<file path="src/rtl/arb_pkg.sv">
// Shared types and helpers for the N-way priority arbiter.
// Holds the FSM state enum, a clog2 and the pointer wrap-decrement.
package arb_pkg;

  typedef enum logic {
    S_IDLE  = 1'b0,
    S_GRANT = 1'b1
  } arb_state_e;

  function automatic int clog2(input int n);
    int r;
    r = 0;
    for (int i = 0; i < 7; i++) begin
      if ((1 << i) < n) r = i + 1;
    end
    return r;
  endfunction

  function automatic int wrap_dec(input int k, input int n);
    return (k == 0) ? n - 1 : k - 1;
  endfunction

endpackage

</file>
<file path="src/rtl/prio_enc_core.sv">
// Combinational N-to-W encoder: index of the highest set bit.
// o_any flags that at least one input bit is set.
module prio_enc_core #(
  parameter int N = 8,
  parameter int W = 3
) (
  input  logic [N-1:0] i_req,
  output logic [W-1:0] o_idx,
  output logic         o_any
);

  always_comb begin
    o_idx = '0;
    o_any = |i_req;
    for (int i = 0; i < N; i++) begin
      if (i_req[i]) o_idx = W'(i);
    end
  end

endmodule

</file>
<file path="src/rtl/priority_arbiter_n.sv">
// N-way arbiter, fixed or round-robin priority, held grants.
// One idle cycle always separates consecutive grants.
module priority_arbiter_n
  import arb_pkg::*;
#(
  parameter int N = 8,
  parameter int W = clog2(N)
) (
  input  logic         clk,
  input  logic         rst,
  input  logic [N-1:0] req_in,
  input  logic         mode_rr,
  input  logic         release_in,
  output logic         grant_valid,
  output logic [W-1:0] grant_idx,
  output logic [N-1:0] grant_onehot,
  output logic         none_flag
);

  arb_state_e r_state;
  arb_state_e w_nxt_state;
  logic         r_valid;
  logic         w_nxt_valid;
  logic [W-1:0] r_idx;
  logic [W-1:0] w_nxt_idx;
  logic [N-1:0] r_oh;
  logic [N-1:0] w_nxt_oh;
  logic [W-1:0] r_ptr;
  logic [W-1:0] w_nxt_ptr;
  logic         r_none;

  logic [N-1:0] w_mask;
  logic [N-1:0] w_req_m;
  logic [W-1:0] w_m_idx;
  logic         w_m_any;
  logic [W-1:0] w_u_idx;
  logic         w_u_any;
  logic [W-1:0] w_win;
  logic [N-1:0] w_win_oh;
  logic         w_hold;

  always_comb begin
    w_mask = '0;
    for (int i = 0; i < N; i++) begin
      w_mask[i] = (i <= int'(r_ptr));
    end
  end

  assign w_req_m = req_in & w_mask;

  prio_enc_core #(.N(N), .W(W)) u_enc_m (
    .i_req (w_req_m),
    .o_idx (w_m_idx),
    .o_any (w_m_any)
  );

  prio_enc_core #(.N(N), .W(W)) u_enc_u (
    .i_req (req_in),
    .o_idx (w_u_idx),
    .o_any (w_u_any)
  );

  // Masked search wins in RR so the order wraps below P.
  assign w_win  = (mode_rr && w_m_any) ? w_m_idx : w_u_idx;
  assign w_hold = |(req_in & r_oh);

  always_comb begin
    w_win_oh = '0;
    w_win_oh[w_win] = 1'b1;
  end

  always_comb begin
    w_nxt_state = r_state;
    w_nxt_valid = r_valid;
    w_nxt_idx   = r_idx;
    w_nxt_oh    = r_oh;
    w_nxt_ptr   = r_ptr;
    unique case (r_state)
      S_IDLE: begin
        if (w_u_any) begin
          w_nxt_state = S_GRANT;
          w_nxt_valid = 1'b1;
          w_nxt_idx   = w_win;
          w_nxt_oh    = w_win_oh;
          w_nxt_ptr   = W'(wrap_dec(int'(w_win), N));
        end else begin
          w_nxt_valid = 1'b0;
          w_nxt_oh    = '0;
        end
      end
      S_GRANT: begin
        if (release_in || !w_hold) begin
          w_nxt_state = S_IDLE;
          w_nxt_valid = 1'b0;
          w_nxt_oh    = '0;
        end
      end
      default: begin
        w_nxt_state = S_IDLE;
        w_nxt_valid = 1'b0;
        w_nxt_oh    = '0;
      end
    endcase
  end

  always_ff @(posedge clk) begin
    if (rst) begin
      r_state <= S_IDLE;
      r_valid <= 1'b0;
      r_idx   <= '0;
      r_oh    <= '0;
      r_ptr   <= W'(N - 1);
      r_none  <= 1'b1;
    end else begin
      r_state <= w_nxt_state;
      r_valid <= w_nxt_valid;
      r_idx   <= w_nxt_idx;
      r_oh    <= w_nxt_oh;
      r_ptr   <= w_nxt_ptr;
      r_none  <= ~|req_in;
    end
  end

  assign grant_valid  = r_valid;
  assign grant_idx    = r_idx;
  assign grant_onehot = r_oh;
  assign none_flag    = r_none;

endmodule

</file>
<file path="config.mk">
export PLATFORM = asap7
export DESIGN_NAME = priority_arbiter_n
export DESIGN_NICKNAME = d
export VERILOG_FILES = /design/src/rtl/arb_pkg.sv /design/src/rtl/prio_enc_core.sv /design/src/rtl/priority_arbiter_n.sv
export SDC_FILE = /design/constraint.sdc
export NUM_CORES = 1
export LEC_CHECK = 0
export BUFFER_PORTS_ARGS = -buffer_cell BUFx2_ASAP7_75t_R
export CAP_MARGIN = 20
export CORE_ASPECT_RATIO = 0.9
export CORE_MARGIN = 1
export CORE_UTILIZATION = 30
export CORNER = TC
export CTS_BUF_LIST = BUFx16f_ASAP7_75t_R
export DETAILED_ROUTE_END_ITERATION = 8
export PLACE_DENSITY = 0.61
export SLEW_MARGIN = 10
export SYNTH_ARGS = -nofsm -noshare
export SYNTH_HDL_FRONTEND = slang
export SYNTH_SLANG_ARGS = --single-unit
</file>
<file path="constraint.sdc">
# times in ps, capacitances in fF
create_clock -name clk -period 556 [get_ports clk]
set_input_delay 0 -clock clk [delete_from_list [all_inputs] [get_ports clk]]
set_output_delay 0 -clock clk [all_outputs]
set_load 1 [all_outputs]
</file>
==> run_results.csv, run 1 <==
group,metric,value,unit
run_status,status,"complete, no violations",
sta,finalSetupTns,0,ps
synthesis,syn_inst,136,
synthesis,synthTopCellsByArea,"DFFHQNx1, OA21x2, INVx1",
floorplan,die-area,88.47,sq um
synthesis,yosysSeqAreaShare,30.14,%
cts,cts-root-buf,"BUFx16f",
floorplan,placementRows,25,
sta,fmax,2888,MHz
synthesis,syn_avg_cell_area,0.1209,sq um
sta,drv_slew,0,
sta,finalHoldViolCount,0,
global_route,grt_pass1_wl,583,microns
floorplan,die_h,9.024,microns
route,dr_wl_m4,44,microns
synthesis,syn-cell-area,16.45,sq um
layout,area_growth,21.01,%
cts,clkTransAtPathRegs,10,ps
cts,cts_tree,"done",
worst_setup_path,critPathArrivalTime,371,ps
power_and_ir_drop,pwr_density_cell,6474,mW/mm^2
layout,layout_commonest_cell,"BUFx2",
route,vias,1324,
route,final_antenna_net_count,0,
route,viasPerCell,6.335,
route,drt-m2-wl,159,microns
sta,period_share,62.29,%
synthesis,synth_nets,148,
cts,clock_path_buffers,2,
layout,drive_gt1_share,39.62,%
layout,final_area,19.90,sq um
placement,placedCellCount,204,
route,first_iter_violations,26,
sta,slew_headroom,65.34,%
floorplan,start_util,31.33,%
power_and_ir_drop,leakage,16.30,nW
flow_run,drv_cap,0,
synthesis,yosys.area.top_type,"DFFHQNx1",
worst_hold_path,hp-class,"primary input to flip-flop",
worst_setup_path,critical_path_class,"flip-flop to flip-flop",
synthesis,ys_ff_latch,17,
placement,gp_congestion,0.5838,
synthesis,synth.distinct_cells,34,
placement,portBuffers,24,
global_route,grt_pass1_vias,1198,
sta,setup_violations,0,
sta,worstMarginPinSlew,110.9,ps
cts,post-cts-setup-buffer-count,0,
synthesis,ys_warn_count,1,
cts,cts.sinks,17,
worst_setup_path,path_max_fanout,10,
power_and_ir_drop,seqPwrFrac,34.4,%
route,drtPass1Iterations,3,
layout,fin_cells,209,
sta,fin_skew,2.014,ps
floorplan,core-area,52.49,sq um
layout,fill_cells,274,
power_and_ir_drop,switchingPower,0.03554,mW
cts,cts_made_buffers,3,
power_and_ir_drop,vdd_drop_max,1.540,mV
cts,hold_buffers,1,
synthesis,synth_top_area_share,30.14,%
placement,dpl-instance-area,18.81,sq um
route,m3_length,148,microns
global_route,grtUsageTotal,5.311,%
worst_setup_path,cp.required,580,ps
route,drc,0,
cts,cts_max_level,1,
route,wl_per_cell,1.746,microns
sta,rsz0062_at_grt,"no",
layout,final_nets,172,
route,routed_wl,365,microns
layout,final_util,37.92,%
power_and_ir_drop,combPwrFrac,24.5,%
global_route,overflow,0,
worst_setup_path,crit_path_end_kind,"flip-flop",
power_and_ir_drop,internal_power,0.09329,mW
placement,hpwl,280.3,microns
power_and_ir_drop,swShare,27.58,%
power_and_ir_drop,clockPowerShare,41.1,%
cts,post_cts.resized_instances,0,
sta,min_period,346.3,ps
floorplan,ios,25,
layout,antenna_cells,0,
layout,layout_common_cells,"BUFx2, INVx1, DFFHQNx1, OA21x2, NAND2x1",
cts,clock_latency,37,ps
global_route,grt_max_degree,12,
floorplan,die_x,9.804,microns
worst_setup_path,cp-start-kind,"flip-flop",
[worst paths after layout]
kind                                   from                   endpoint  slack, ps  depth (start not counted)
hold reg to reg   grant_idx[0]$_SDFFE_PP0P_  grant_idx[0]$_SDFFE_PP0P_         67                          2
hold / removal                    req_in[0]       none_flag$_SDFF_PP1_          9                          3
setup / recovery      r_ptr[2]$_SDFFE_PP1P_      r_ptr[2]$_SDFFE_PP1P_        210                          8
setup reg to reg      r_ptr[2]$_SDFFE_PP1P_      r_ptr[2]$_SDFFE_PP1P_        210                          8
[stage by stage]
stage / worst slack (ps) / hold slack, ps / power, mW
global placement: 213.4 / 35.20 / 0.07596
finish: 209.7 / 9.484 / 0.1288
floorplan: 234.7 / 15.90 / 0.07310
global route: 201.9 / 11.28 / 0.1320
detailed placement: 207.6 / 34.66 / 0.07630
CTS: 212.5 / 9.367 / 0.1289
[registers in the layout, indices dropped and copies added, names as in the netlist]
signal	cells
grant_onehot	8
grant_idx	3
r_ptr	3
grant_valid	1
none_flag	1
r_state	1
[worst max-delay path, cell delays in order, from the launching register on]
cell and delay [ps]:
DFFHQNx1 91, NAND3x1 38, AO21x2 30, OR2x2 22, NAND2x1 11, AOI22x1 37, INVx1 29, OR4x2 53
NAND3x1 18
[power by group through the flow]
stage | registers, mW | logic [mW] | clock network [mW]
2_1_floorplan | 0.0433 | 0.0298 | 0
6_report | 0.0443 | 0.0316 | 0.0530
5_1_grt | 0.0445 | 0.0330 | 0.0546
3_3_place_gp | 0.0450 | 0.0310 | 0
3_5_place_dp | 0.0451 | 0.0312 | 0
4_1_cts | 0.0443 | 0.0315 | 0.0531
[cells in the mapped netlist]
| library cell | count |
|---|---|
| INVx1 | 20 |
| DFFHQNx1 | 17 |
| OA21x2 | 11 |
| NAND2x1 | 9 |
| NOR2x1 | 8 |
| AO21x1 | 7 |
| AO22x1 | 6 |
| OR2x2 | 6 |
| AOI21x1 | 5 |
| OAI21x1 | 4 |
| OR3x1 | 4 |
| AO32x1 | 3 |
| BUFx6f | 3 |
| NAND3x1 | 3 |
| OA211x2 | 3 |
| OR4x1 | 3 |
| AND2x2 | 2 |
| AND3x2 | 2 |
| AND4x1 | 2 |
| BUFx2 | 2 |
| INVx2 | 2 |
| OR4x2 | 2 |
| AND2x4 | 1 |
| AND3x1 | 1 |
| AND4x2 | 1 |
| AO21x2 | 1 |
| AO221x1 | 1 |
| AOI22x1 | 1 |
| BUFx12f | 1 |
| INVx5 | 1 |
| NOR3x1 | 1 |
| OAI22x1 | 1 |
| OR3x2 | 1 |
| XNOR2x2 | 1 |
[metal layers]
| layer | vias up | global-route usage [%] | part of all wire, % |
|---|---|---|---|
| M7 | - | 0 | 0 |
| M6 | 0 | 0 | 0 |
| M5 | 0 | 2.148 | 3.6 |
| M4 | 15 | 2.136 | 12 |
| M3 | 93 | 8.837 | 41 |
| M2 | 702 | 12.86 | 44 |
| M1 | 514 | - | - |
[area by class of cell]
| type | instances | area [sq um] | share of cell area (%) |
|---|---|---|---|
| multi-input cells | 90 | 9.550 | 47.99 |
| flip-flops and latches | 17 | 4.957 | 24.91 |
| repair buffers | 25 | 1.823 | 9.158 |
| well taps | 50 | 1.458 | 7.326 |
| inverters | 23 | 1.094 | 5.495 |
| clock buffers | 3 | 0.9623 | 4.835 |
| clock inverters | 1 | 0.05832 | 0.2930 |
[cells by family after synthesis]
family / count (synthesis) / share of synthesized area (%)
buffers and inverters: 29 / 11.79
and+or+nand+nor: 46 / 27.84
DFF: 17 / 30.14
AOI/OAI and AO/OA: 43 / 29.26
xor gates and xnor gates: 1 / 0.9752
Note: power is estimated with default switching activity, not from simulation.
==> inputs of run 2 (changes only) <==
--- a/config.mk
+++ b/config.mk
@@ -13,7 +13,7 @@
 export CORNER = TC
 export CTS_BUF_LIST = BUFx16f_ASAP7_75t_R
 export DETAILED_ROUTE_END_ITERATION = 8
-export PLACE_DENSITY = 0.61
+export PLACE_DENSITY = 0.63
 export SLEW_MARGIN = 10
 export SYNTH_ARGS = -nofsm -noshare
 export SYNTH_HDL_FRONTEND = slang
==> constraint.sdc (replaced) <==
# times in ps, capacitances in fF
create_clock -name clk -period 280 [get_ports clk]
set_input_delay 0 -clock clk [delete_from_list [all_inputs] [get_ports clk]]
set_output_delay 0 -clock clk [all_outputs]
set_load 1 [all_outputs]
==> run 2 against run 1 <==
  * The flow now finishes with violations (setup timing)
  * Routed wire length rose by 1.4%
  * Combinational power increased to 2.7 times the previous value
  * Clock power is 96% higher
  * Total power up 110%
  * Cell count increased by 11%
  * Sequential power up 90%
  * Clock-buffer cell count unchanged
  * Clock skew decreased by 0.34 ps
  * Critical endpoint unchanged
==> run_results.csv, run 2 (same netlist as run 1, synthesis figures left out) <==
group,metric,value,unit
route,viasPerCell,5.952,
sta,min_period,298.0,ps
route,vias,1375,
worst_setup_path,crit_slowest_cell,"DFFHQNx1",
worst_setup_path,critPathArrivalTime,320,ps
power_and_ir_drop,switchingPower,0.07333,mW
floorplan,start_util,31.33,%
worst_setup_path,crit_path_end_kind,"flip-flop",
cts,clock_latency,36,ps
sta,drv_slew,0,
cts,clock_path_buffers,2,
sta,fmax,3356,MHz
placement,gp_congestion,0.5325,
layout,drive_gt1_share,48.07,%
worst_setup_path,critical_path_class,"flip-flop to flip-flop",
sta,finalHoldViolCount,0,
flow_run,drv_cap,0,
sta,slew_headroom,74.14,%
worst_setup_path,max_stage_delay,55,ps
power_and_ir_drop,leakage,19.35,nW
global_route,overflow,0,
route,routed_wl,370,microns
route,final_antenna_net_count,0,
sta,worst_slack,-18.01,ps
route,first_iter_violations,20,
power_and_ir_drop,clockPowerShare,37.9,%
cts,cts-root-buf,"BUFx16f",
layout,multi_input_area,9.681,sq um
worst_setup_path,cp.required,302,ps
power_and_ir_drop,combPwrFrac,31.3,%
sta,fin_skew,1.673,ps
global_route,grtUsageTotal,5.337,%
placement,hpwl,289.9,microns
floorplan,ios,25,
route,drtPass1Iterations,2,
route,wl_per_cell,1.602,microns
worst_setup_path,cpMostUsedCell,"OA21x2",
layout,fill_cells,290,
power_and_ir_drop,seqPwrFrac,30.8,%
floorplan,die_x,9.804,microns
power_and_ir_drop,vdd_drop_max,4.975,mV
cts,clkTransAtPathRegs,10,ps
worst_hold_path,hp-class,"primary input to flip-flop",
global_route,grt_pass1_wl,597,microns
run_status,status,"finished with violations",
layout,layout_common_cells,"BUFx2, INVx1, BUFx3, DFFHQNx1, OA21x2",
worst_setup_path,critPathTopFamily,"compound AO/OA/AOI/OAI gates",
layout,seq_area,4.957,sq um
sta,setup_violations,12,
cts,cts_max_level,1,
worst_setup_path,path_buf_inv,2,
power_and_ir_drop,swShare,26.82,%
power_and_ir_drop,p_total,0.2734,mW
route,drc,0,
cts,cts_made_buffers,3,
run_status,failed_checks,"setup timing",
floorplan,die-area,88.47,sq um
sta,worstMarginPinSlew,82.76,ps
sta,rsz0062_at_grt,"yes",
floorplan,die_h,9.024,microns
layout,antenna_cells,0,
floorplan,placementRows,25,
worst_setup_path,path_max_fanout,8,
cts,cts.sinks,17,
layout,final_nets,194,
global_route,grt_max_degree,10,
layout,layout_commonest_cell,"BUFx2",
worst_setup_path,cp-start-kind,"flip-flop",
layout,area_growth,34.04,%
layout,final_util,42.00,%
cts,cts_tree,"done",
layout,largest_register_ffs,8,
placement,portBuffers,24,
floorplan,core-area,52.49,sq um
global_route,grt_pass1_vias,1315,
worst_setup_path,crit_chain,"BUFx3, INVx2, OA211x2, AO221x1, OA21x2, OA21x2, OR4x2, NAND3x1",
power_and_ir_drop,internal_power,0.2000,mW
sta,period_share,106.4,%
power_and_ir_drop,pwr_density_cell,12400,mW/mm^2
## run 2: changes by cell type in the layout (fill, tap and decap cells not counted), sizes merged
cell,delta
BUF,+22
## run 2: worst reg2reg max path: stages, from the launching register on
cell and delay (ps):
DFFHQNx1 55, BUFx3 26, INVx2 9, OA211x2 30, AO221x1 34, OA21x2 29, OA21x2 35, OR4x2 51
NAND3x1 15
## run 2: routing by layer
layer  global-route usage, %  vias up  routed length, microns  share of wire [%]
M3                     9.757       83                     157                 42
M1                         -      558                       -                  -
M7                         0        -                       0                  0
M6                         0        0                       0                  0
M2                     13.12      725                     164                 44
M4                     1.864        9                      41                 11
M5                     1.049        0                       7                1.9
## run 2: area by class of cell
cell class	count	share of cell area [%]
Clock buffer	3	4.365
Clock inverter	1	0.1984
Inverter	23	4.960
Multi-Input combinational cell	90	43.92
Sequential cell	17	22.49
Tap cell	50	6.614
Timing Repair Buffer	47	17.46
## run 2: worst paths after layout
check | from | endpoint | slack [ps] | depth (start not counted)
setup reg to reg | r_ptr[1]$_SDFFE_PP1P_ | r_ptr[2]$_SDFFE_PP1P_ | -18 | 8
hold / removal | rst | grant_idx[1]$_SDFFE_PP0P_ | 8 | 3
setup / recovery | r_ptr[1]$_SDFFE_PP1P_ | r_ptr[2]$_SDFFE_PP1P_ | -18 | 8
hold reg to reg | grant_onehot[1]$_SDFFE_PP0P_ | grant_onehot[1]$_SDFFE_PP0P_ | 67 | 2
## run 2: power by group through the flow
stage / registers (mW) / logic (mW) / clock network [mW]
2_1_floorplan: 0.0857 / 0.0592 / 0
4_1_cts: 0.0844 / 0.0857 / 0.105
3_5_place_dp: 0.0859 / 0.0790 / 0
5_1_grt: 0.0846 / 0.0894 / 0.107
3_3_place_gp: 0.0858 / 0.0794 / 0
6_report: 0.0843 / 0.0855 / 0.104
## run 2: repair_timing
item,in CTS,in global routing
setup buffers,4,0
pin swaps,12,5
setup endpoints to repair,13,13
gates resized for setup,4,0
hold buffers,2,0
endpoints found under the hold margin,4,0
## run 2: per-stage QoR
stage	cell area [sq um]	worst slack [ps]	instances	TNS, ps	hold WS, ps
floorplan	16.42	-35.03	136	-211.8	15.90
global placement	20.35	-26.59	221	-272.1	35.90
detailed placement	20.35	-26.66	221	-269.4	35.90
CTS	22.05	-19.56	231	-158.1	9.266
global route	22.05	-26.07	231	-245.3	8.835
finish	22.05	-18.01	231	-149.8	7.538
